===== config.mk =====
export PLATFORM = asap7
export DESIGN_NAME = rs_alu_ctrl
export DESIGN_NICKNAME = d
export VERILOG_FILES = /design/src/rtl/rs_alu_ctrl.sv
export SDC_FILE = /design/constraint.sdc
export NUM_CORES = 1
export LEC_CHECK = 0
export ABC_AREA = 1
export BUFFER_PORTS_ARGS = -buffer_cell BUFx3_ASAP7_75t_R
export CORE_UTILIZATION = 42
export CORNER = BC
export DETAILED_ROUTE_END_ITERATION = 8
export PLACE_DENSITY = 0.66
export SKIP_CTS_REPAIR_TIMING = 1
export SKIP_LAST_GASP = 1
export SLEW_MARGIN = 20
export SYNTH_ARGS = -nofsm -noshare
export SYNTH_HDL_FRONTEND = slang
export SYNTH_SLANG_ARGS = --single-unit

===== constraint.sdc =====
# times in ps, capacitances in fF
create_clock -name clk -period 442 [get_ports clk]
set_clock_uncertainty 10 [all_clocks]
set_input_delay 66.3 -clock clk [delete_from_list [all_inputs] [get_ports clk]]
set_output_delay 66.3 -clock clk [all_outputs]
set_load 0.5 [all_outputs]

===== src/rtl/rs_alu_ctrl.sv =====
// ALU reservation-station controller: steers two dispatch slots into free entries,
// issues one ready entry per cycle round-robin, and tracks occupancy.
module rs_alu_ctrl #(
    parameter int unsigned ENT_NUM = 8,
    parameter int unsigned ENT_SEL = 3
) (
    input  logic               clk,
    input  logic               rst_n,
    input  logic [ENT_NUM-1:0] i_busy,
    input  logic [ENT_NUM-1:0] i_vld,
    input  logic [1:0]         i_dp_req,
    output logic               o_dp_stall,
    output logic [ENT_NUM-1:0] o_wr_en_0,
    output logic [ENT_NUM-1:0] o_wr_en_1,
    input  logic               i_alu_rdy,
    output logic [ENT_NUM-1:0] o_rd_en,
    output logic [ENT_SEL-1:0] o_rd_idx,
    output logic               o_issue_vld,
    output logic [ENT_SEL-1:0] o_issue_idx,
    output logic [ENT_SEL:0]   o_ocp_cnt
);

    localparam int unsigned CW = ENT_SEL + 1;

    logic [ENT_SEL-1:0] r_rr_ptr;

    logic [ENT_NUM-1:0] w_free;
    logic [ENT_SEL-1:0] w_f0;
    logic [ENT_SEL-1:0] w_f1;
    logic               w_f0_ok;
    logic               w_f1_ok;
    logic [CW-1:0]      w_free_cnt;
    logic [CW-1:0]      w_wr_num;

    logic [ENT_SEL-1:0] w_scan;
    logic [ENT_SEL-1:0] w_sel;
    logic               w_hit;
    logic               w_issue;

    // Two lowest free entries, f1 strictly above f0
    always_comb begin
        w_free  = ~i_busy;
        w_f0    = '0;
        w_f1    = '0;
        w_f0_ok = 1'b0;
        w_f1_ok = 1'b0;
        for (int k = 0; k < ENT_NUM; k++) begin
            if (w_free[k]) begin
                if (!w_f0_ok) begin
                    w_f0    = ENT_SEL'(k);
                    w_f0_ok = 1'b1;
                end else if (!w_f1_ok) begin
                    w_f1    = ENT_SEL'(k);
                    w_f1_ok = 1'b1;
                end
            end
        end
    end

    // Stall uses the registered count, so it is conservative for single requests
    assign w_free_cnt = CW'(ENT_NUM) - o_ocp_cnt;
    assign o_dp_stall = (w_free_cnt < CW'(2));

    assign o_wr_en_0 = (w_f0_ok && i_dp_req[0] && !o_dp_stall) ? (ENT_NUM'(1) << w_f0) : '0;
    assign o_wr_en_1 = (w_f1_ok && i_dp_req[1] && !o_dp_stall) ? (ENT_NUM'(1) << w_f1) : '0;

    // Round-robin search from r_rr_ptr; index arithmetic wraps at ENT_NUM
    always_comb begin
        w_scan = '0;
        w_sel  = '0;
        w_hit  = 1'b0;
        for (int i = 0; i < ENT_NUM; i++) begin
            w_scan = r_rr_ptr + ENT_SEL'(i);
            if (!w_hit && i_vld[w_scan]) begin
                w_sel = w_scan;
                w_hit = 1'b1;
            end
        end
    end

    assign w_issue  = w_hit & i_alu_rdy;
    assign o_rd_en  = w_issue ? (ENT_NUM'(1) << w_sel) : '0;
    assign o_rd_idx = w_issue ? w_sel : r_rr_ptr;

    assign w_wr_num = CW'(|o_wr_en_0) + CW'(|o_wr_en_1);

    always_ff @(posedge clk) begin
        if (!rst_n) begin
            r_rr_ptr    <= '0;
            o_ocp_cnt   <= '0;
            o_issue_vld <= 1'b0;
            o_issue_idx <= '0;
        end else begin
            if (w_issue) begin
                r_rr_ptr    <= w_sel + ENT_SEL'(1);
                o_issue_idx <= w_sel;
            end
            o_issue_vld <= w_issue;
            o_ocp_cnt   <= o_ocp_cnt + w_wr_num - CW'(w_issue);
        end
    end

endmodule


===== asap7_excerpts/config.mk =====
# Excerpt of asap7/config.mk
# The design's config.mk overrides what is set with ?=.
export DONT_USE_CELLS          = *x1p*_ASAP7* *xp*_ASAP7*
export DONT_USE_CELLS          += SDF* ICG*
export IO_PLACER_H             ?= M4
export IO_PLACER_V             ?= M5
export MIN_ROUTING_LAYER       ?= M2
export MIN_CLK_ROUTING_LAYER   ?= M4
export MAX_ROUTING_LAYER       ?= M7

===== asap7_excerpts/tech.lef =====
# Excerpt of asap7/lef/asap7_tech_1x_201209.lef
LAYER M2
  TYPE ROUTING ;
  DIRECTION HORIZONTAL ;
  WIDTH 0.018 ;
  PITCH 0.045 0.036 ;
END M2
LAYER M3
  TYPE ROUTING ;
  DIRECTION VERTICAL ;
  PITCH 0.036 ;
  WIDTH 0.018 ;
END M3
LAYER M4
  TYPE ROUTING ;
  DIRECTION HORIZONTAL ;
  PITCH 0.048 ;
  WIDTH 0.024 ;
END M4
LAYER M5
  TYPE ROUTING ;
  DIRECTION VERTICAL ;
  PITCH 0.048 ;
  WIDTH 0.024 ;
END M5
LAYER M6
  TYPE ROUTING ;
  DIRECTION HORIZONTAL ;
  PITCH 0.064 ;
  WIDTH 0.032 ;
END M6
LAYER M7
  TYPE ROUTING ;
  DIRECTION VERTICAL ;
  PITCH 0.064 ;
  WIDTH 0.032 ;
  TYPE ROUTING ;
  DIRECTION VERTICAL ;
END M7
# Excerpt of asap7/lef/asap7sc7p5t_28_R_1x_220121a.lef
SITE asap7sc7p5t
  CLASS CORE ;
  SIZE 0.054 BY 0.270 ;
END asap7sc7p5t

===== asap7_excerpts/setRC.tcl =====
# Excerpt of asap7/setRC.tcl
# kohm/um and fF/um, for estimates until the routed wires are extracted.
set_layer_rc -layer M2 -resistance 4.62311E-02 -capacitance 1.84542E-01
set_layer_rc -layer M3 -resistance 3.63251E-02 -capacitance 1.53955E-01
set_layer_rc -layer M4 -resistance 2.03083E-02 -capacitance 1.89434E-01
set_layer_rc -layer M5 -resistance 1.93005E-02 -capacitance 1.71593E-01
set_layer_rc -layer M6 -resistance 1.18619E-02 -capacitance 1.76146E-01
set_layer_rc -layer M7 -resistance 1.25311E-02 -capacitance 1.47030E-01
set_wire_rc -signal -resistance 3.23151E-02 -capacitance 1.73323E-01
set_wire_rc -clock -resistance 5.13971E-02 -capacitance 1.44549E-01

===== asap7_excerpts/cells.lib =====
/* Excerpt of the cell library that the flow read, with its values unchanged. Cells: for some kinds
   of gate, the type with the most total area after synthesis of run 1. It also covers part of the
   worst setup path after synthesis of run 1. Some of that path's arcs have their delay table, with
   only the index points near the path's slews and loads. Where several tables fit an arc's edges,
   the slowest sets its delay; tables that set no delay on this path are left out. Further tables
   are examples, with their first few index points only. All files have the units and conditions of
   the first. Everything else is left out. */
/* asap7/lib/NLDM/asap7sc7p5t_AO_RVT_FF_nldm_211120.lib.gz */
library (asap7sc7p5t_AO_RVT_FF_nldm_211120) {
  delay_model : table_lookup;
  capacitive_load_unit (1,ff);
  leakage_power_unit : "1pW";
  time_unit : "1ps";
  voltage_unit : "1V";
  nom_temperature : 0;
  nom_voltage : 0.77;
  operating_conditions (PVT_0P77V_0C) {
    process : 1;
    temperature : 0;
    voltage : 0.77;
  }
  lu_table_template (delay_template_7x7_x1) {
    variable_1 : input_net_transition;
    variable_2 : total_output_net_capacitance;
  }
  cell (AOI21x1_ASAP7_75t_R) {
    area : 0.11664;
    leakage_power () {
      value : 80.7926;
    }
    pin (Y) {
      direction : output;
      function : "(!A1 * !B) + (!A2 * !B)";
      timing () {
        related_pin : "B";
        timing_sense : negative_unate;
        timing_type : combinational;
        when : "(A1 * !A2)";
        cell_fall (delay_template_7x7_x1) {
          index_1 ("10, 20, 40, 80");
          index_2 ("0.72, 1.44, 2.88");
          values ( \
            "6.48864, 8.12205, 10.7903", \
            "8.177, 10.2935, 13.6661", \
            "10.3678, 13.1575, 17.6704", \
            "13.2521, 16.8531, 22.5878" \
          );
        }
      }
    }
    pin (A1) {
      direction : input;
      capacitance : 1.23979;
      rise_capacitance : 1.22328;
      fall_capacitance : 1.23979;
    }
    pin (A2) {
      direction : input;
      capacitance : 1.08977;
      rise_capacitance : 1.08884;
      fall_capacitance : 1.08977;
    }
    pin (B) {
      direction : input;
      capacitance : 1.24162;
      rise_capacitance : 1.24162;
      fall_capacitance : 1.23913;
    }
  }
}
/* asap7/lib/NLDM/asap7sc7p5t_INVBUF_RVT_FF_nldm_220122.lib.gz */
library (asap7sc7p5t_INVBUF_RVT_FF_nldm_211120) {
  lu_table_template (delay_template_7x7_x1) {
    variable_1 : input_net_transition;
    variable_2 : total_output_net_capacitance;
  }
  cell (BUFx6f_ASAP7_75t_R) {
    area : 0.1458;
    pin (Y) {
      direction : output;
      function : "A";
      timing () {
        related_pin : "A";
        timing_sense : positive_unate;
        timing_type : combinational;
        cell_fall (delay_template_7x7_x1) {
          index_1 ("10, 20, 40, 80");
          index_2 ("5.76, 11.52, 23.04, 46.08");
          values ( \
            "14.9841, 17.745, 22.5971, 31.841", \
            "18.0847, 20.795, 25.6444, 34.9128", \
            "22.59, 25.426, 30.38, 39.6808", \
            "28.9333, 31.9833, 37.1106, 46.4456" \
          );
        }
      }
    }
    pin (A) {
      direction : input;
      capacitance : 1.33316;
      rise_capacitance : 1.33316;
      fall_capacitance : 1.32962;
    }
  }
  cell (INVx1_ASAP7_75t_R) {
    area : 0.04374;
    pin (Y) {
      direction : output;
      function : "!A";
      timing () {
        related_pin : "A";
        timing_sense : negative_unate;
        timing_type : combinational;
        cell_fall (delay_template_7x7_x1) {
          index_1 ("5, 10, 20");
          index_2 ("2.88, 5.76, 11.52");
          values ( \
            "9.72935, 16.3992, 29.7051", \
            "11.3697, 17.9746, 31.2557", \
            "14.3589, 21.2492, 34.4354" \
          );
        }
      }
    }
    pin (A) {
      direction : input;
      capacitance : 0.683716;
      rise_capacitance : 0.683678;
      fall_capacitance : 0.683716;
    }
  }
}
/* asap7/lib/NLDM/asap7sc7p5t_OA_RVT_FF_nldm_211120.lib.gz */
library (asap7sc7p5t_OA_RVT_FF_nldm_211120) {
  lu_table_template (delay_template_7x7_x1) {
    variable_1 : input_net_transition;
    variable_2 : total_output_net_capacitance;
  }
  cell (OA21x2_ASAP7_75t_R) {
    area : 0.10206;
    pin (Y) {
      direction : output;
      function : "(A1 * B) + (A2 * B)";
      timing () {
        related_pin : "A1";
        timing_sense : positive_unate;
        timing_type : combinational;
        cell_fall (delay_template_7x7_x1) {
          index_1 ("10, 20");
          index_2 ("1.44, 2.88, 5.76");
          values ( \
            "18.0556, 20.5361, 24.6566", \
            "20.2547, 22.7275, 26.8179" \
          );
        }
      }
    }
    pin (A1) {
      direction : input;
      capacitance : 0.618357;
      rise_capacitance : 0.61012;
      fall_capacitance : 0.618357;
    }
    pin (A2) {
      direction : input;
      capacitance : 0.64849;
      rise_capacitance : 0.64849;
      fall_capacitance : 0.648421;
    }
    pin (B) {
      direction : input;
      capacitance : 0.636321;
      rise_capacitance : 0.636321;
      fall_capacitance : 0.629252;
    }
  }
}
/* asap7/lib/NLDM/asap7sc7p5t_SIMPLE_RVT_FF_nldm_211120.lib.gz */
library (asap7sc7p5t_SIMPLE_RVT_FF_nldm_250407) {
  lu_table_template (delay_template_7x7) {
    variable_1 : input_net_transition;
    variable_2 : total_output_net_capacitance;
  }
  power_lut_template (power_template_7x7) {
    variable_1 : input_transition_time;
    variable_2 : total_output_net_capacitance;
  }
  cell (NAND2x1_ASAP7_75t_R) {
    area : 0.08748;
    cell_leakage_power : 73.0228;
    leakage_power () {
      value : 73.0228;
    }
    pin (Y) {
      direction : output;
      function : "(!A) + (!B)";
      timing () {
        related_pin : "B";
        timing_sense : negative_unate;
        timing_type : combinational;
        cell_fall (delay_template_7x7) {
          index_1 ("20, 40");
          index_2 ("0.72, 1.44, 2.88");
          values ( \
            "7.52647, 9.95867, 13.8238", \
            "9.01385, 12.2779, 17.3905" \
          );
        }
      }
      internal_power () {
        related_pin : "B";
        rise_power (power_template_7x7) {
          index_1 ("5, 10");
          index_2 ("0.72, 1.44, 2.88");
          values ( \
            "0.258992, 0.283162, 0.305277", \
            "0.236216, 0.257186, 0.281577" \
          );
        }
      }
    }
    pin (A) {
      direction : input;
      capacitance : 1.07898;
      rise_capacitance : 1.07898;
      fall_capacitance : 1.04531;
    }
    pin (B) {
      direction : input;
      capacitance : 1.08055;
      rise_capacitance : 1.07894;
      fall_capacitance : 1.08055;
    }
  }
  cell (NOR2x1_ASAP7_75t_R) {
    area : 0.08748;
    cell_leakage_power : 45.8729;
    leakage_power () {
      value : 45.8729;
    }
    pin (Y) {
      direction : output;
      function : "(!A * !B)";
    }
    pin (A) {
      direction : input;
      capacitance : 1.08944;
      rise_capacitance : 1.05275;
      fall_capacitance : 1.08944;
    }
    pin (B) {
      direction : input;
      capacitance : 1.10419;
      rise_capacitance : 1.10419;
      fall_capacitance : 1.10223;
    }
  }
  cell (NOR3x2_ASAP7_75t_R) {
    area : 0.2916;
    pin (Y) {
      direction : output;
      function : "(!A * !B * !C)";
      timing () {
        related_pin : "B";
        timing_sense : negative_unate;
        timing_type : combinational;
        cell_rise (delay_template_7x7) {
          index_1 ("10, 20, 40");
          index_2 ("2.88, 5.76, 11.52");
          values ( \
            "11.6717, 15.5365, 23.131", \
            "13.6414, 17.8894, 25.5381", \
            "16.3052, 21.3279, 30.0123" \
          );
        }
      }
    }
    pin (A) {
      direction : input;
      capacitance : 2.90047;
      rise_capacitance : 2.90047;
      fall_capacitance : 2.88995;
    }
    pin (B) {
      direction : input;
      capacitance : 2.83544;
      rise_capacitance : 2.73629;
      fall_capacitance : 2.83544;
    }
    pin (C) {
      direction : input;
      capacitance : 2.63188;
      rise_capacitance : 2.52492;
      fall_capacitance : 2.63188;
    }
  }
}
/* asap7/lib/NLDM/asap7sc7p5t_SEQ_RVT_FF_nldm_220123.lib */
library (asap7sc7p5t_SEQ_RVT_FF_nldm_220123) {
  cell (DFFHQNx1_ASAP7_75t_R) {
    area : 0.2916;
    leakage_power () {
      value : 150.698;
    }
    pin (QN) {
      direction : output;
      function : "IQN";
    }
    pin (CLK) {
      direction : input;
      capacitance : 0.52201;
      rise_capacitance : 0.517449;
      fall_capacitance : 0.52201;
    }
    pin (D) {
      direction : input;
      capacitance : 0.62135;
      rise_capacitance : 0.62135;
      fall_capacitance : 0.619256;
    }
    ff (IQN,IQNN) {
      clocked_on : "CLK";
      next_state : "!D";
    }
  }
}

The excerpt's cells in the synthesized netlist of run 1
{"lib_cell": "NAND2x1", "count": 64, "total_area_um2": 5.599}
{"lib_cell": "NOR2x1", "count": 43, "total_area_um2": 3.762}
{"lib_cell": "AOI21x1", "count": 28, "total_area_um2": 3.266}
{"lib_cell": "DFFHQNx1", "count": 11, "total_area_um2": 3.208}
{"lib_cell": "INVx1", "count": 57, "total_area_um2": 2.493}
{"lib_cell": "OA21x2", "count": 13, "total_area_um2": 1.327}
{"lib_cell": "BUFx6f", "count": 5, "total_area_um2": 0.729}
{"lib_cell": "NOR3x2", "count": 1, "total_area_um2": 0.292}
{"lib_cell": "other types (26)", "count": 110, "total_area_um2": 12.043}
{"lib_cell": "all cells", "count": 332, "total_area_um2": 32.718}

Worst setup path after synthesis of run 1, arc by arc
OpenSTA, ideal clock, no wires.
{"block": "synth_path_start", "path_type": "reg-to-output", "launch_clk_at_ps": 0.0}
{"lib_cell": "DFFHQNx1", "pins": "CLK->QN", "edges": "rise->fall", "in_slew_ps": 0.0, "load_cap_fF": 3.33, "arc_delay_ps": 41.4}
{"lib_cell": "BUFx6f", "pins": "A->Y", "edges": "fall->fall", "in_slew_ps": 26.9, "load_cap_fF": 11.98, "arc_delay_ps": 22.6}
{"lib_cell": "INVx1", "pins": "A->Y", "edges": "fall->rise", "in_slew_ps": 14.1, "load_cap_fF": 1.93, "arc_delay_ps": 11.3}
{"lib_cell": "BUFx3", "pins": "A->Y", "edges": "rise->rise", "in_slew_ps": 15.0, "load_cap_fF": 12.18, "arc_delay_ps": 24.9}
{"lib_cell": "AOI21x1", "pins": "B->Y", "edges": "rise->fall", "in_slew_ps": 27.3, "load_cap_fF": 1.84, "arc_delay_ps": 12.4}
{"lib_cell": "OA21x2", "pins": "A1->Y", "edges": "fall->fall", "in_slew_ps": 16.0, "load_cap_fF": 2.18, "arc_delay_ps": 20.6}
{"lib_cell": "NOR2x1", "pins": "A->Y", "edges": "fall->rise", "in_slew_ps": 10.0, "load_cap_fF": 2.71, "arc_delay_ps": 13.4}
{"lib_cell": "INVx1", "pins": "A->Y", "edges": "rise->fall", "in_slew_ps": 19.5, "load_cap_fF": 3.92, "arc_delay_ps": 16.7}
{"lib_cell": "NOR3x2", "pins": "B->Y", "edges": "fall->rise", "in_slew_ps": 22.8, "load_cap_fF": 4.99, "arc_delay_ps": 17.2}
{"lib_cell": "NAND2x1", "pins": "B->Y", "edges": "rise->fall", "in_slew_ps": 23.6, "load_cap_fF": 1.08, "arc_delay_ps": 9.1}
{"lib_cell": "OAI21x1", "pins": "A2->Y", "edges": "fall->rise", "in_slew_ps": 11.8, "load_cap_fF": 8.51, "arc_delay_ps": 29.2}
{"lib_cell": "INVx2", "pins": "A->Y", "edges": "rise->fall", "in_slew_ps": 55.0, "load_cap_fF": 8.00, "arc_delay_ps": 24.1}
{"lib_cell": "NAND2x1", "pins": "A->Y", "edges": "fall->rise", "in_slew_ps": 30.9, "load_cap_fF": 5.29, "arc_delay_ps": 28.9}
{"lib_cell": "NOR2x1", "pins": "A->Y", "edges": "rise->fall", "in_slew_ps": 39.8, "load_cap_fF": 0.50, "arc_delay_ps": 12.9}
{"block": "synth_path_end", "t_arrival_ps": 284.8, "required_time_ps": 365.7, "slack_ps": 80.9}

==> metrics.txt, run 1 <==
# TYPE chip_impl_metric gauge
chip_impl_info{name="result_of_the_run",value="completed"} 1
chip_impl_metric{name="place_area",unit="um^2"} 38.8
chip_impl_metric{name="drv_cap",unit=""} 0
chip_impl_metric{name="floorplan.die_area",unit="um^2"} 117
chip_impl_metric{name="critPathArrivalTime",unit="ps"} 354
chip_impl_metric{name="hold_violations_final",unit=""} 0
chip_impl_metric{name="finalWorstSetupSlack",unit="ps"} 11.3
chip_impl_metric{name="initial_core_util",unit="%"} 43.3
chip_impl_metric{name="clock_path_buffers",unit=""} 2
chip_impl_metric{name="ys_seq_elements",unit=""} 11
chip_impl_info{name="cts_tree",value="done"} 1
chip_impl_metric{name="routedWlPerCell",unit="um"} 1.38
chip_impl_metric{name="yosys_warnings",unit=""} 1
chip_impl_metric{name="m2Wirelength",unit="um"} 252
chip_impl_metric{name="sum_of_m3_wire_segment_lengths_after_detailed_routing",unit="um"} 307
chip_impl_metric{name="grt_pass1_wl",unit="mm"} 1.03
chip_impl_metric{name="detail-route-antenna-nets",unit=""} 0
chip_impl_metric{name="p_per_area",unit="nW/um^2"} 21300
chip_impl_metric{name="finalNetCount",unit=""} 417
chip_impl_metric{name="ctsHtreeMaxLevel",unit=""} 1
chip_impl_metric{name="worst_ep_required_time",unit="ps"} 366
chip_impl_metric{name="setup-violations-final",unit=""} 0
chip_impl_metric{name="route.detailed.vias_per_inst",unit=""} 5.92
chip_impl_metric{name="route.m4.wl",unit="um"} 58
chip_impl_metric{name="finalMaxSlewViolations",unit=""} 0
chip_impl_info{name="end_kind",value="output port"} 1
chip_impl_metric{name="fmax",unit="MHz"} 2320
chip_impl_metric{name="die_h",unit="um"} 10.8
chip_impl_metric{name="ff2ff_path_depth",unit=""} 19
chip_impl_metric{name="vias_in_the_first_global_route",unit=""} 2418
chip_impl_metric{name="finalCriticalPeriod",unit="ps"} 431
chip_impl_metric{name="dpl.hpwl",unit="um"} 562
chip_impl_info{name="timing.hold.worst.class",value="in2reg"} 1
chip_impl_metric{name="globalplace.congestion",unit=""} 0.520
chip_impl_metric{name="syn-mean-instance-area",unit="um^2"} 0.0985
chip_impl_info{name="ys.flop_type",value="DFFHQNx1"} 1
chip_impl_metric{name="postLayoutCellArea",unit="um^2"} 39.9
chip_impl_metric{name="area_of_the_core",unit="um^2"} 75.6
chip_impl_metric{name="drtIter0Drc",unit=""} 56
chip_impl_metric{name="whs",unit="ps"} 37.5
chip_impl_metric{name="number_of_sinks_handled_by_clock_tree_synthesis",unit=""} 11
chip_impl_metric{name="area_growth_syn_to_layout",unit="%"} 21.9
chip_impl_metric{name="syn_nets",unit=""} 354
chip_impl_metric{name="final-instance-count-excl-fill",unit=""} 458
chip_impl_metric{name="routed_wl",unit="um"} 632
chip_impl_info{name="path_class",value="reg2out"} 1
chip_impl_metric{name="grt_max_degree",unit=""} 15
chip_impl_metric{name="peakVddDrop",unit="uV"} 5090
chip_impl_metric{name="total_power",unit="mW"} 0.850
chip_impl_metric{name="grt.overflow.total",unit=""} 0
chip_impl_metric{name="dp_worst_setup_slack",unit="ps"} 21.1
chip_impl_metric{name="timing.max_slew.rel_slack",unit="%"} 79.4
chip_impl_metric{name="antenna_cells",unit=""} 0
chip_impl_metric{name="port-buffer-count",unit=""} 55
chip_impl_metric{name="synth_area",unit="um^2"} 32.7
chip_impl_metric{name="yosys.area.top_type_share",unit="%"} 17.1
chip_impl_info{name="ctsRootBufferMaster",value="BUFx2"} 1
chip_impl_metric{name="ys_async_sr_fraction",unit="%"} 0
chip_impl_info{name="synth_top_cells_by_area",value="NAND2x1 (17%), NOR2x1 (11%), AOI21x1 (10%)"} 1
chip_impl_metric{name="floorplan.die.width",unit="um"} 10.8
chip_impl_metric{name="p_leak",unit="nW"} 25.7
chip_impl_metric{name="post-place-cells",unit=""} 447
chip_impl_metric{name="worstPathMaxFanout",unit=""} 14
chip_impl_metric{name="netlist_instances",unit=""} 332
chip_impl_metric{name="layout-drive-gt1-share",unit="%"} 32.5
chip_impl_metric{name="firstDrtPassIters",unit=""} 2
chip_impl_metric{name="floorplan.rows",unit=""} 32
chip_impl_info{name="yosys.area.top_type",value="NAND2x1"} 1
chip_impl_metric{name="num_vias",unit=""} 2712
chip_impl_metric{name="tritoncts.num_buffers",unit=""} 3
chip_impl_metric{name="clkTransAtPathRegs",unit="ps"} 16
chip_impl_metric{name="whs_path_depth",unit=""} 3
chip_impl_metric{name="pin_count",unit=""} 57
chip_impl_metric{name="worst_pin_slew",unit="ps"} 66.0
chip_impl_metric{name="post_synth_num_cell_types",unit=""} 34
chip_impl_info{name="crit_path_start_kind",value="flip-flop"} 1
chip_impl_metric{name="synth.yosys.seq_area_share",unit="%"} 9.80
chip_impl_metric{name="grtUsageTotal",unit="%"} 6.67
chip_impl_metric{name="drt_drc_violations_left",unit=""} 0
chip_impl_metric{name="fin_crit_sh",unit="%"} 97.4
chip_impl_metric{name="insertion_delay",unit="ps"} 30
## path summary, 6_finish.rpt
path | end | slack (ps) | from
hold reg to reg | o_issue_idx[1] | 39 | o_issue_idx[1]
setup reg to reg | o_ocp_cnt[2] | 75 | r_rr_ptr[0]
setup / recovery | o_rd_en[1] | 11 | r_rr_ptr[0]
hold / removal | o_ocp_cnt[3] | 38 | rst_n
## where the power goes
group | internal [mW] | switching, mW | total [mW] | leakage [nW]
combinational | 0.292 | 0.451 | 0.743 | 23.7
sequential | 0.0634 | 0.0179 | 0.0813 | 1.86
clock | 0.0120 | 0.0129 | 0.0249 | 0.174
total | 0.368 | 0.482 | 0.850 | 25.7
## layout by cell type (no fill, tap or decap), drive strengths merged, types with 3 or more instances in the layout
cell | netlist | routed
AND2 | 13 | 13
AND3 | 18 | 18
AO21 | 12 | 12
AOI21 | 28 | 28
BUF | 9 | 71
DFFHQN | 11 | 11
INV | 66 | 66
NAND2 | 69 | 69
NAND3 | 5 | 5
NOR2 | 46 | 46
NOR3 | 4 | 4
OA21 | 13 | 13
OAI21 | 22 | 22
XNOR2 | 3 | 3
## sequential cells by signal, indices dropped and copies added, names as in the netlist
name,count
o_issue_idx,3
o_issue_vld,1
o_ocp_cnt,4
r_rr_ptr,3
## Yosys cell counts, drive strengths merged (3+ instances only)
cell type	n
BUF	9
XNOR2	3
OA21	13
INV	66
AND2	13
NAND2	69
AO21	12
AND3	18
NOR3	4
OAI21	22
NAND3	5
DFFHQN	11
NOR2	46
AOI21	28
## through the flow
stage               util (%)  TNS (ps)
finish                  52.8         0
global route            52.8     -2.18
CTS                     51.7     -60.7
detailed placement      51.3         0
global placement        51.3         0
floorplan                  -         0
## per-layer routing
metal  vias up  track usage, %  part of all wire (%)
M2        1416            15.5                    40
M3         116            13.5                    49
M7           -               0                     0
M6           0               0                     0
M1        1159               -                     -
M4          21            1.95                   9.2
M5           0            1.21                   2.1
## cells by family after synthesis
group                    synth area share, %
buffers and inverters                   12.6
adder cells (fa/ha/maj)                0.624
XOR/XNOR                                2.45
other                                  0.134
AO/OA/AOI/OAI                           27.3
AND/OR/NAND/NOR                         47.1
flip-flops                              9.80
## critical path, stage by stage (launching register included)
cell      delay [ps]
DFFHQNx2          56
BUFx6f            25
NAND2x1           15
NAND2x1           14
INVx1             11
NAND2x1            8
AOI21x1           12
NOR2x1            19
NAND3x2           23
NOR3x2            20
NAND2x1           15
AND3x1            21
NAND2x1           10
NAND2x2           18
INVx2             11
NAND2x1           16
NOR2x1            10
BUFx3             14
## layout make-up
cell class                 count  area (um^2)
inverter                      66         3.11
fill                         457         35.7
clock buffer                   4        0.292
tap                           64         1.87
tie                            1       0.0437
multi-input combinational    245         25.4
timing repair buffer          67         5.92
sequential                    11         3.24
No activity file was read; power rests on OpenSTA's default activity.
==> inputs of run 2 (changes only) <==
--- a/config.mk
+++ b/config.mk
@@ -5,7 +5,6 @@
 export SDC_FILE = /design/constraint.sdc
 export NUM_CORES = 1
 export LEC_CHECK = 0
-export ABC_AREA = 1
 export BUFFER_PORTS_ARGS = -buffer_cell BUFx3_ASAP7_75t_R
 export CORE_UTILIZATION = 42
 export CORNER = BC
==> run 2 against run 1 <==
  * Total power fell by 28%
  * Synthesized cell count decreased by 15%
  * Highest routed layer unchanged
  * Critical endpoint is now o_rd_en[3]
  * Final area down 6.8%
  * Global-route usage increased by 0.81 points
  * Sequential power is 9.3% lower
==> metrics.txt, run 2 <==
# TYPE chip_impl_metric gauge
chip_impl_info{name="result_of_the_run",value="completed"} 1
chip_impl_metric{name="finalNetCount",unit=""} 354
chip_impl_info{name="registers.top_by_ff_count",value="o_ocp_cnt"} 1
chip_impl_metric{name="dpl.hpwl",unit="um"} 583
chip_impl_metric{name="syn-mean-instance-area",unit="um^2"} 0.110
chip_impl_metric{name="largest_reg_flops",unit=""} 4
chip_impl_metric{name="grt.overflow.total",unit=""} 0
chip_impl_metric{name="yosys_warnings",unit=""} 1
chip_impl_info{name="final_common_cell",value="BUFx3"} 1
chip_impl_metric{name="floorplan.rows",unit=""} 31
chip_impl_metric{name="synth_xor_area_share",unit="%"} 8.26
chip_impl_metric{name="finalMaxSlewViolations",unit=""} 0
chip_impl_metric{name="antenna_cells",unit=""} 0
chip_impl_metric{name="worst_ep_required_time",unit="ps"} 366
chip_impl_metric{name="synth_compound_gate_area_share",unit="%"} 31.1
chip_impl_info{name="cts_tree",value="done"} 1
chip_impl_metric{name="dp_worst_setup_slack",unit="ps"} 28.2
chip_impl_metric{name="finalCriticalPeriod",unit="ps"} 428
chip_impl_info{name="timing.hold.worst.class",value="reg2reg"} 1
chip_impl_metric{name="insertion_delay",unit="ps"} 31
chip_impl_metric{name="final-instance-count-excl-fill",unit=""} 393
chip_impl_metric{name="ys_async_sr_fraction",unit="%"} 0
chip_impl_metric{name="post-route-util",unit="%"} 52.1
chip_impl_info{name="yosys.area.top_type",value="DFFHQNx1"} 1
chip_impl_metric{name="whs_path_depth",unit=""} 1
chip_impl_metric{name="postLayoutCellArea",unit="um^2"} 37.2
chip_impl_metric{name="p_leak",unit="nW"} 25.0
chip_impl_info{name="most-common-layout-cells",value="BUFx3 (60), INVx1 (35), AND2x2 (29)"} 1
chip_impl_info{name="path_class",value="reg2out"} 1
chip_impl_metric{name="tritoncts.num_buffers",unit=""} 3
chip_impl_metric{name="total_power",unit="mW"} 0.611
chip_impl_metric{name="grtUsageTotal",unit="%"} 7.48
chip_impl_metric{name="number_of_sinks_handled_by_clock_tree_synthesis",unit=""} 11
chip_impl_metric{name="synth_area",unit="um^2"} 31.1
chip_impl_metric{name="synth_simple_gate_area_share",unit="%"} 37.9
chip_impl_info{name="synth.most_common_cell",value="INVx1"} 1
chip_impl_metric{name="yosys.area.top_type_share",unit="%"} 10.3
chip_impl_metric{name="synth.yosys.seq_area_share",unit="%"} 10.3
chip_impl_metric{name="ff2ff_path_depth",unit=""} 13
chip_impl_metric{name="route.m4.wl",unit="um"} 78
chip_impl_metric{name="area_growth_syn_to_layout",unit="%"} 19.7
chip_impl_info{name="ctsRootBufferMaster",value="BUFx2"} 1
chip_impl_info{name="synth_common_cells",value="INVx1 (36), AND2x2 (29), AND3x1 (22), NAND2x1 (18), OR3x1 (18)"} 1
chip_impl_metric{name="vias_in_the_first_global_route",unit=""} 2387
chip_impl_metric{name="hold_violations_final",unit=""} 0
chip_impl_info{name="end_kind",value="output port"} 1
chip_impl_metric{name="m2Wirelength",unit="um"} 306
chip_impl_metric{name="floorplan.die_area",unit="um^2"} 112
chip_impl_metric{name="peakVddDrop",unit="uV"} 4000
chip_impl_metric{name="fmax",unit="MHz"} 2340
chip_impl_info{name="synth_top_cells_by_area",value="DFFHQNx1 (10%), AND2x2 (8.2%), XNOR2x2 (6.7%)"} 1
chip_impl_metric{name="totalNegativeSetupSlack",unit="ps"} 0
chip_impl_metric{name="sum_of_m3_wire_segment_lengths_after_detailed_routing",unit="um"} 313
chip_impl_metric{name="fillers",unit=""} 411
chip_impl_metric{name="critPathArrivalTime",unit="ps"} 352
chip_impl_metric{name="drtIter0Drc",unit=""} 79
chip_impl_metric{name="post_synth_num_cell_types",unit=""} 42
chip_impl_metric{name="netlist_instances",unit=""} 283
chip_impl_metric{name="worst_pin_slew",unit="ps"} 73.6
chip_impl_metric{name="finalWorstSetupSlack",unit="ps"} 13.9
chip_impl_info{name="combinational_family_with_the_most_area_after_synthesis",value="simple AND/OR/NAND/NOR gates"} 1
chip_impl_metric{name="p_per_area",unit="nW/um^2"} 16400
chip_impl_metric{name="ff_latch_area",unit="um^2"} 3.22
chip_impl_metric{name="fin_crit_sh",unit="%"} 96.9
chip_impl_metric{name="num_vias",unit=""} 2715
chip_impl_metric{name="drv_cap",unit=""} 0
chip_impl_metric{name="syn_nets",unit=""} 305
chip_impl_metric{name="detail-route-antenna-nets",unit=""} 0
chip_impl_metric{name="ys_seq_elements",unit=""} 11
chip_impl_metric{name="globalplace.congestion",unit=""} 0.534
chip_impl_metric{name="clkTransAtPathRegs",unit="ps"} 17
chip_impl_metric{name="drt_drc_violations_left",unit=""} 0
chip_impl_metric{name="initial_core_util",unit="%"} 43.5
chip_impl_metric{name="route.detailed.vias_per_inst",unit=""} 6.91
chip_impl_metric{name="worstPathMaxFanout",unit=""} 30
chip_impl_metric{name="firstDrtPassIters",unit=""} 2
chip_impl_metric{name="die_h",unit="um"} 10.6
chip_impl_metric{name="place_area",unit="um^2"} 36.6
chip_impl_info{name="rsz0062_at_grt",value="no"} 1
chip_impl_metric{name="layout-drive-gt1-share",unit="%"} 49.5
chip_impl_metric{name="grt_max_degree",unit=""} 31
chip_impl_metric{name="port-buffer-count",unit=""} 55
chip_impl_metric{name="floorplan.die.width",unit="um"} 10.6
chip_impl_info{name="crit_path_start_kind",value="flip-flop"} 1
chip_impl_metric{name="multi_input_comb_area",unit="um^2"} 24.6
chip_impl_metric{name="routed_wl",unit="um"} 716
chip_impl_metric{name="routedWlPerCell",unit="um"} 1.82
chip_impl_info{name="ys.flop_type",value="DFFHQNx1"} 1
chip_impl_metric{name="grt_pass1_wl",unit="mm"} 1.12
chip_impl_metric{name="pin_count",unit=""} 57
chip_impl_metric{name="ctsHtreeMaxLevel",unit=""} 1
chip_impl_metric{name="timing.max_slew.rel_slack",unit="%"} 77.0
chip_impl_metric{name="area_of_the_core",unit="um^2"} 71.4
chip_impl_metric{name="post-place-cells",unit=""} 388
chip_impl_info{name="biggestRegsByFlops",value="o_ocp_cnt: 4 flops, o_issue_idx: 3 flops, r_rr_ptr: 3 flops"} 1
chip_impl_metric{name="whs",unit="ps"} 31.5
chip_impl_metric{name="setup-violations-final",unit=""} 0
chip_impl_metric{name="clock_path_buffers",unit=""} 2
chip_impl_metric{name="fraction_of_the_mapped_netlist_area_in_adder_cells",unit="%"} 1.92
-- run 2: cell types whose count changed after synthesis, moves of 11 or more --
| cell | delta |
|---|---|
| AND2x2 | +17 |
| AOI21x1 | -23 |
| BUFx2 | +11 |
| INVx1 | -21 |
| NAND2x1 | -46 |
| NOR2x1 | -34 |
| OA211x2 | +13 |
| OAI21x1 | -20 |
| OR3x1 | +18 |
-- run 2: final timing paths --
path	from	to	slack (ps)
min	o_issue_idx[2]	o_issue_idx[2]	32
min reg2reg	o_issue_idx[2]	o_issue_idx[2]	32
max	r_rr_ptr[1]	o_rd_en[3]	14
max reg2reg	r_rr_ptr[1]	o_ocp_cnt[2]	70
-- run 2: routing by layer --
metal | track usage (%) | part of all wire (%)
M2 | 19.5 | 43
M3 | 13.5 | 44
M6 | 0 | 0
M5 | 1.17 | 2.5
M4 | 2.25 | 11
M7 | 0 | 0
-- run 2: power breakdown --
group          switching [mW]  total [mW]  internal (mW)
combinational           0.244       0.499          0.255
sequential             0.0140      0.0737         0.0597
clock                  0.0140      0.0382         0.0243
total                   0.272       0.611          0.339
-- run 2: final cells by class --
| class | instances | area share (%) |
|---|---|---|
| timing repair buffer | 61 | 14.5 |
| multi-input combinational | 217 | 66.2 |
| tap | 62 | 4.86 |
| tie | 1 | 0.118 |
| inverter | 37 | 4.43 |
| clock buffer | 4 | 1.22 |
| sequential | 11 | 8.67 |
-- run 2: kinds of logic (layout without fill, tap and decap cells) --
group	after synthesis	in the layout
AOI/OAI and AO/OA	76	76
xor gates and xnor gates	16	16
adders and majority gates	4	4
buffers and inverters	54	102
DFF	11	11
other	1	1
and+or+nand+nor	121	121
-- run 2: worst max-delay path: stages (launching register included) --
cell      delay (ps)
DFFHQNx2          51
BUFx6f            24
INVx2             21
AO211x2           32
AND3x1            32
OA211x2           24
AO32x1            24
AO211x2           22
AO32x2            30
AND3x1            23
AND2x2            16
BUFx3             11
==> inputs of run 3 (changes only) <==
--- a/config.mk
+++ b/config.mk
@@ -6,10 +6,11 @@
 export NUM_CORES = 1
 export LEC_CHECK = 0
 export BUFFER_PORTS_ARGS = -buffer_cell BUFx3_ASAP7_75t_R
-export CORE_UTILIZATION = 42
+export CORE_UTILIZATION = 55
 export CORNER = BC
 export DETAILED_ROUTE_END_ITERATION = 8
-export PLACE_DENSITY = 0.66
+export GPL_ROUTABILITY_DRIVEN = 0
+export PLACE_DENSITY = 0.82
 export SKIP_CTS_REPAIR_TIMING = 1
 export SKIP_LAST_GASP = 1
 export SLEW_MARGIN = 20
==> run 3 against run 2 <==
  * Largest cell class unchanged
  * Global-route usage rose by 1.8 points
  * Combinational power decreased by 0.8%
  * Non-clock buffer count shrank 2
  * Clock-buffer cell count unchanged
  * Setup slack worse by 0.81 ps
  * Largest power group unchanged
  * Final cell count is 2.5% lower
  * First-iteration DRC count fell by 46%
  * Total power down 2.9%
  * Clock power is 34% lower
  * Final area is 1.6% lower
==> metrics.txt, run 3 (synthesis gave the netlist of run 2 again) <==
# TYPE chip_impl_metric gauge
chip_impl_metric{name="grt_pass1_wl",unit="mm"} 1.10
chip_impl_info{name="end_kind",value="output port"} 1
chip_impl_metric{name="clkTransAtPathRegs",unit="ps"} 16
chip_impl_metric{name="grtUsageTotal",unit="%"} 9.27
chip_impl_metric{name="p_leak",unit="nW"} 24.7
chip_impl_metric{name="route.detailed.vias_per_inst",unit=""} 7.23
chip_impl_info{name="final_common_cell",value="BUFx3"} 1
chip_impl_info{name="cts_tree",value="done"} 1
chip_impl_metric{name="largest_reg_flops",unit=""} 4
chip_impl_metric{name="worst_pin_slew",unit="ps"} 83.8
chip_impl_metric{name="num_vias",unit=""} 2770
chip_impl_info{name="result_of_the_run",value="completed"} 1
chip_impl_metric{name="dpl.hpwl",unit="um"} 550
chip_impl_metric{name="ctsHtreeMaxLevel",unit=""} 1
chip_impl_info{name="biggestRegsByFlops",value="o_ocp_cnt: 4 flops, o_issue_idx: 3 flops, r_rr_ptr: 3 flops"} 1
chip_impl_metric{name="routed_wl",unit="um"} 686
chip_impl_metric{name="routedWlPerCell",unit="um"} 1.79
chip_impl_metric{name="total_power",unit="mW"} 0.593
chip_impl_info{name="crit_path_start_kind",value="flip-flop"} 1
chip_impl_metric{name="postLayoutCellArea",unit="um^2"} 36.6
chip_impl_metric{name="worstPathMaxFanout",unit=""} 33
chip_impl_metric{name="vias_in_the_first_global_route",unit=""} 2471
chip_impl_metric{name="fmax",unit="MHz"} 2330
chip_impl_metric{name="post-route-util",unit="%"} 67.4
chip_impl_metric{name="port-buffer-count",unit=""} 55
chip_impl_info{name="path_class",value="reg2out"} 1
chip_impl_metric{name="post-place-cells",unit=""} 379
chip_impl_info{name="registers.top_by_ff_count",value="o_ocp_cnt"} 1
chip_impl_metric{name="whs",unit="ps"} 31.9
chip_impl_info{name="rsz0062_at_grt",value="no"} 1
chip_impl_metric{name="fillers",unit=""} 321
chip_impl_metric{name="area_of_the_core",unit="um^2"} 54.3
chip_impl_info{name="most-common-layout-cells",value="BUFx3 (58), INVx1 (35), AND2x2 (29)"} 1
chip_impl_metric{name="tritoncts.num_buffers",unit=""} 3
chip_impl_metric{name="critPathArrivalTime",unit="ps"} 353
chip_impl_metric{name="floorplan.die.width",unit="um"} 9.52
chip_impl_info{name="timing.hold.worst.class",value="reg2reg"} 1
chip_impl_metric{name="insertion_delay",unit="ps"} 30
chip_impl_metric{name="drt_drc_violations_left",unit=""} 0
chip_impl_metric{name="place_area",unit="um^2"} 36.3
chip_impl_metric{name="p_per_area",unit="nW/um^2"} 16200
chip_impl_metric{name="timing.max_slew.rel_slack",unit="%"} 73.8
chip_impl_metric{name="worst_ep_required_time",unit="ps"} 366
chip_impl_metric{name="finalCriticalPeriod",unit="ps"} 429
chip_impl_info{name="ctsRootBufferMaster",value="BUFx2"} 1
chip_impl_metric{name="setup-violations-final",unit=""} 0
chip_impl_metric{name="hold_violations_final",unit=""} 0
chip_impl_metric{name="firstDrtPassIters",unit=""} 3
chip_impl_metric{name="peakVddDrop",unit="uV"} 3960
chip_impl_metric{name="layout-drive-gt1-share",unit="%"} 48.9
chip_impl_metric{name="fin_crit_sh",unit="%"} 97.0
chip_impl_metric{name="ff_latch_area",unit="um^2"} 3.21
chip_impl_metric{name="floorplan.die_area",unit="um^2"} 90.6
chip_impl_metric{name="antenna_cells",unit=""} 0
chip_impl_metric{name="grt_max_degree",unit=""} 34
chip_impl_metric{name="regToRegSetupSlack",unit="ps"} 54
chip_impl_metric{name="drtIter0Drc",unit=""} 43
chip_impl_metric{name="drv_cap",unit=""} 0
chip_impl_metric{name="detail-route-antenna-nets",unit=""} 0
chip_impl_metric{name="multi_input_comb_area",unit="um^2"} 24.6
chip_impl_metric{name="finalNetCount",unit=""} 352
chip_impl_metric{name="finalMaxSlewViolations",unit=""} 0
chip_impl_metric{name="clock_path_buffers",unit=""} 2
chip_impl_metric{name="pin_count",unit=""} 57
chip_impl_metric{name="initial_core_util",unit="%"} 57.2
chip_impl_metric{name="final-instance-count-excl-fill",unit=""} 383
chip_impl_metric{name="die_h",unit="um"} 9.52
chip_impl_metric{name="area_growth_syn_to_layout",unit="%"} 17.8
chip_impl_metric{name="grt.overflow.total",unit=""} 0
chip_impl_metric{name="number_of_sinks_handled_by_clock_tree_synthesis",unit=""} 11
chip_impl_metric{name="floorplan.rows",unit=""} 27
run 3: cell count changes in the layout (fill, tap and decap cells not counted), sizes merged:
| cell | before | now |
|---|---|---|
| BUF | 65 | 63 |
run 3: stage by stage:
stage | TNS, ps | setup WS [ps]
floorplan | 0 | 80.2
global placement | 0 | 31.8
detailed placement | 0 | 27.9
CTS | -35.8 | -7.40
global route | 0 | 2.49
finish | 0 | 13.1
run 3: per-layer routing:
metal  vias up  GRT usage (%)  wire length, um
M2        1436           21.2              243
M1        1089              -                -
M5           0           2.45               29
M6           0              0                0
M7           -              0                0
M4          34           2.85               91
M3         211           18.4              321
run 3: report_power, final:
part / internal (mW) / leakage (nW) / total (mW) / switching (mW)
clock: 0.0120 / 0.174 / 0.0252 / 0.0132
combinational: 0.250 / 22.7 / 0.495 / 0.246
sequential: 0.0594 / 1.77 / 0.0725 / 0.0130
run 3: cell type report:
type	count	area share [%]
multi-input cells	217	67.3
repair buffers	59	14.3
flip-flops and latches	11	8.76
inverters	37	4.50
well taps	54	4.30
clock buffers	4	0.797
tie cells	1	0.120
run 3: path summary, 6_finish.rpt:
kind,start,endpoint,depth (start not counted)
hold reg to reg,o_issue_idx[2],o_issue_idx[2],1
setup / recovery,r_rr_ptr[1],o_rd_en[3],11
hold / removal,o_issue_idx[2],o_issue_idx[2],1
setup reg to reg,r_rr_ptr[0],o_ocp_cnt[2],12
run 3: worst max-delay path: stages, from the launching register on:
cell	delay (ps)
DFFHQNx1	39
BUFx6f	25
OR2x2	27
XNOR2x2	27
OR3x1	18
AND4x2	35
AND5x2	33
AO221x1	25
AO32x2	37
AND3x1	25
AND2x2	16
BUFx3	11
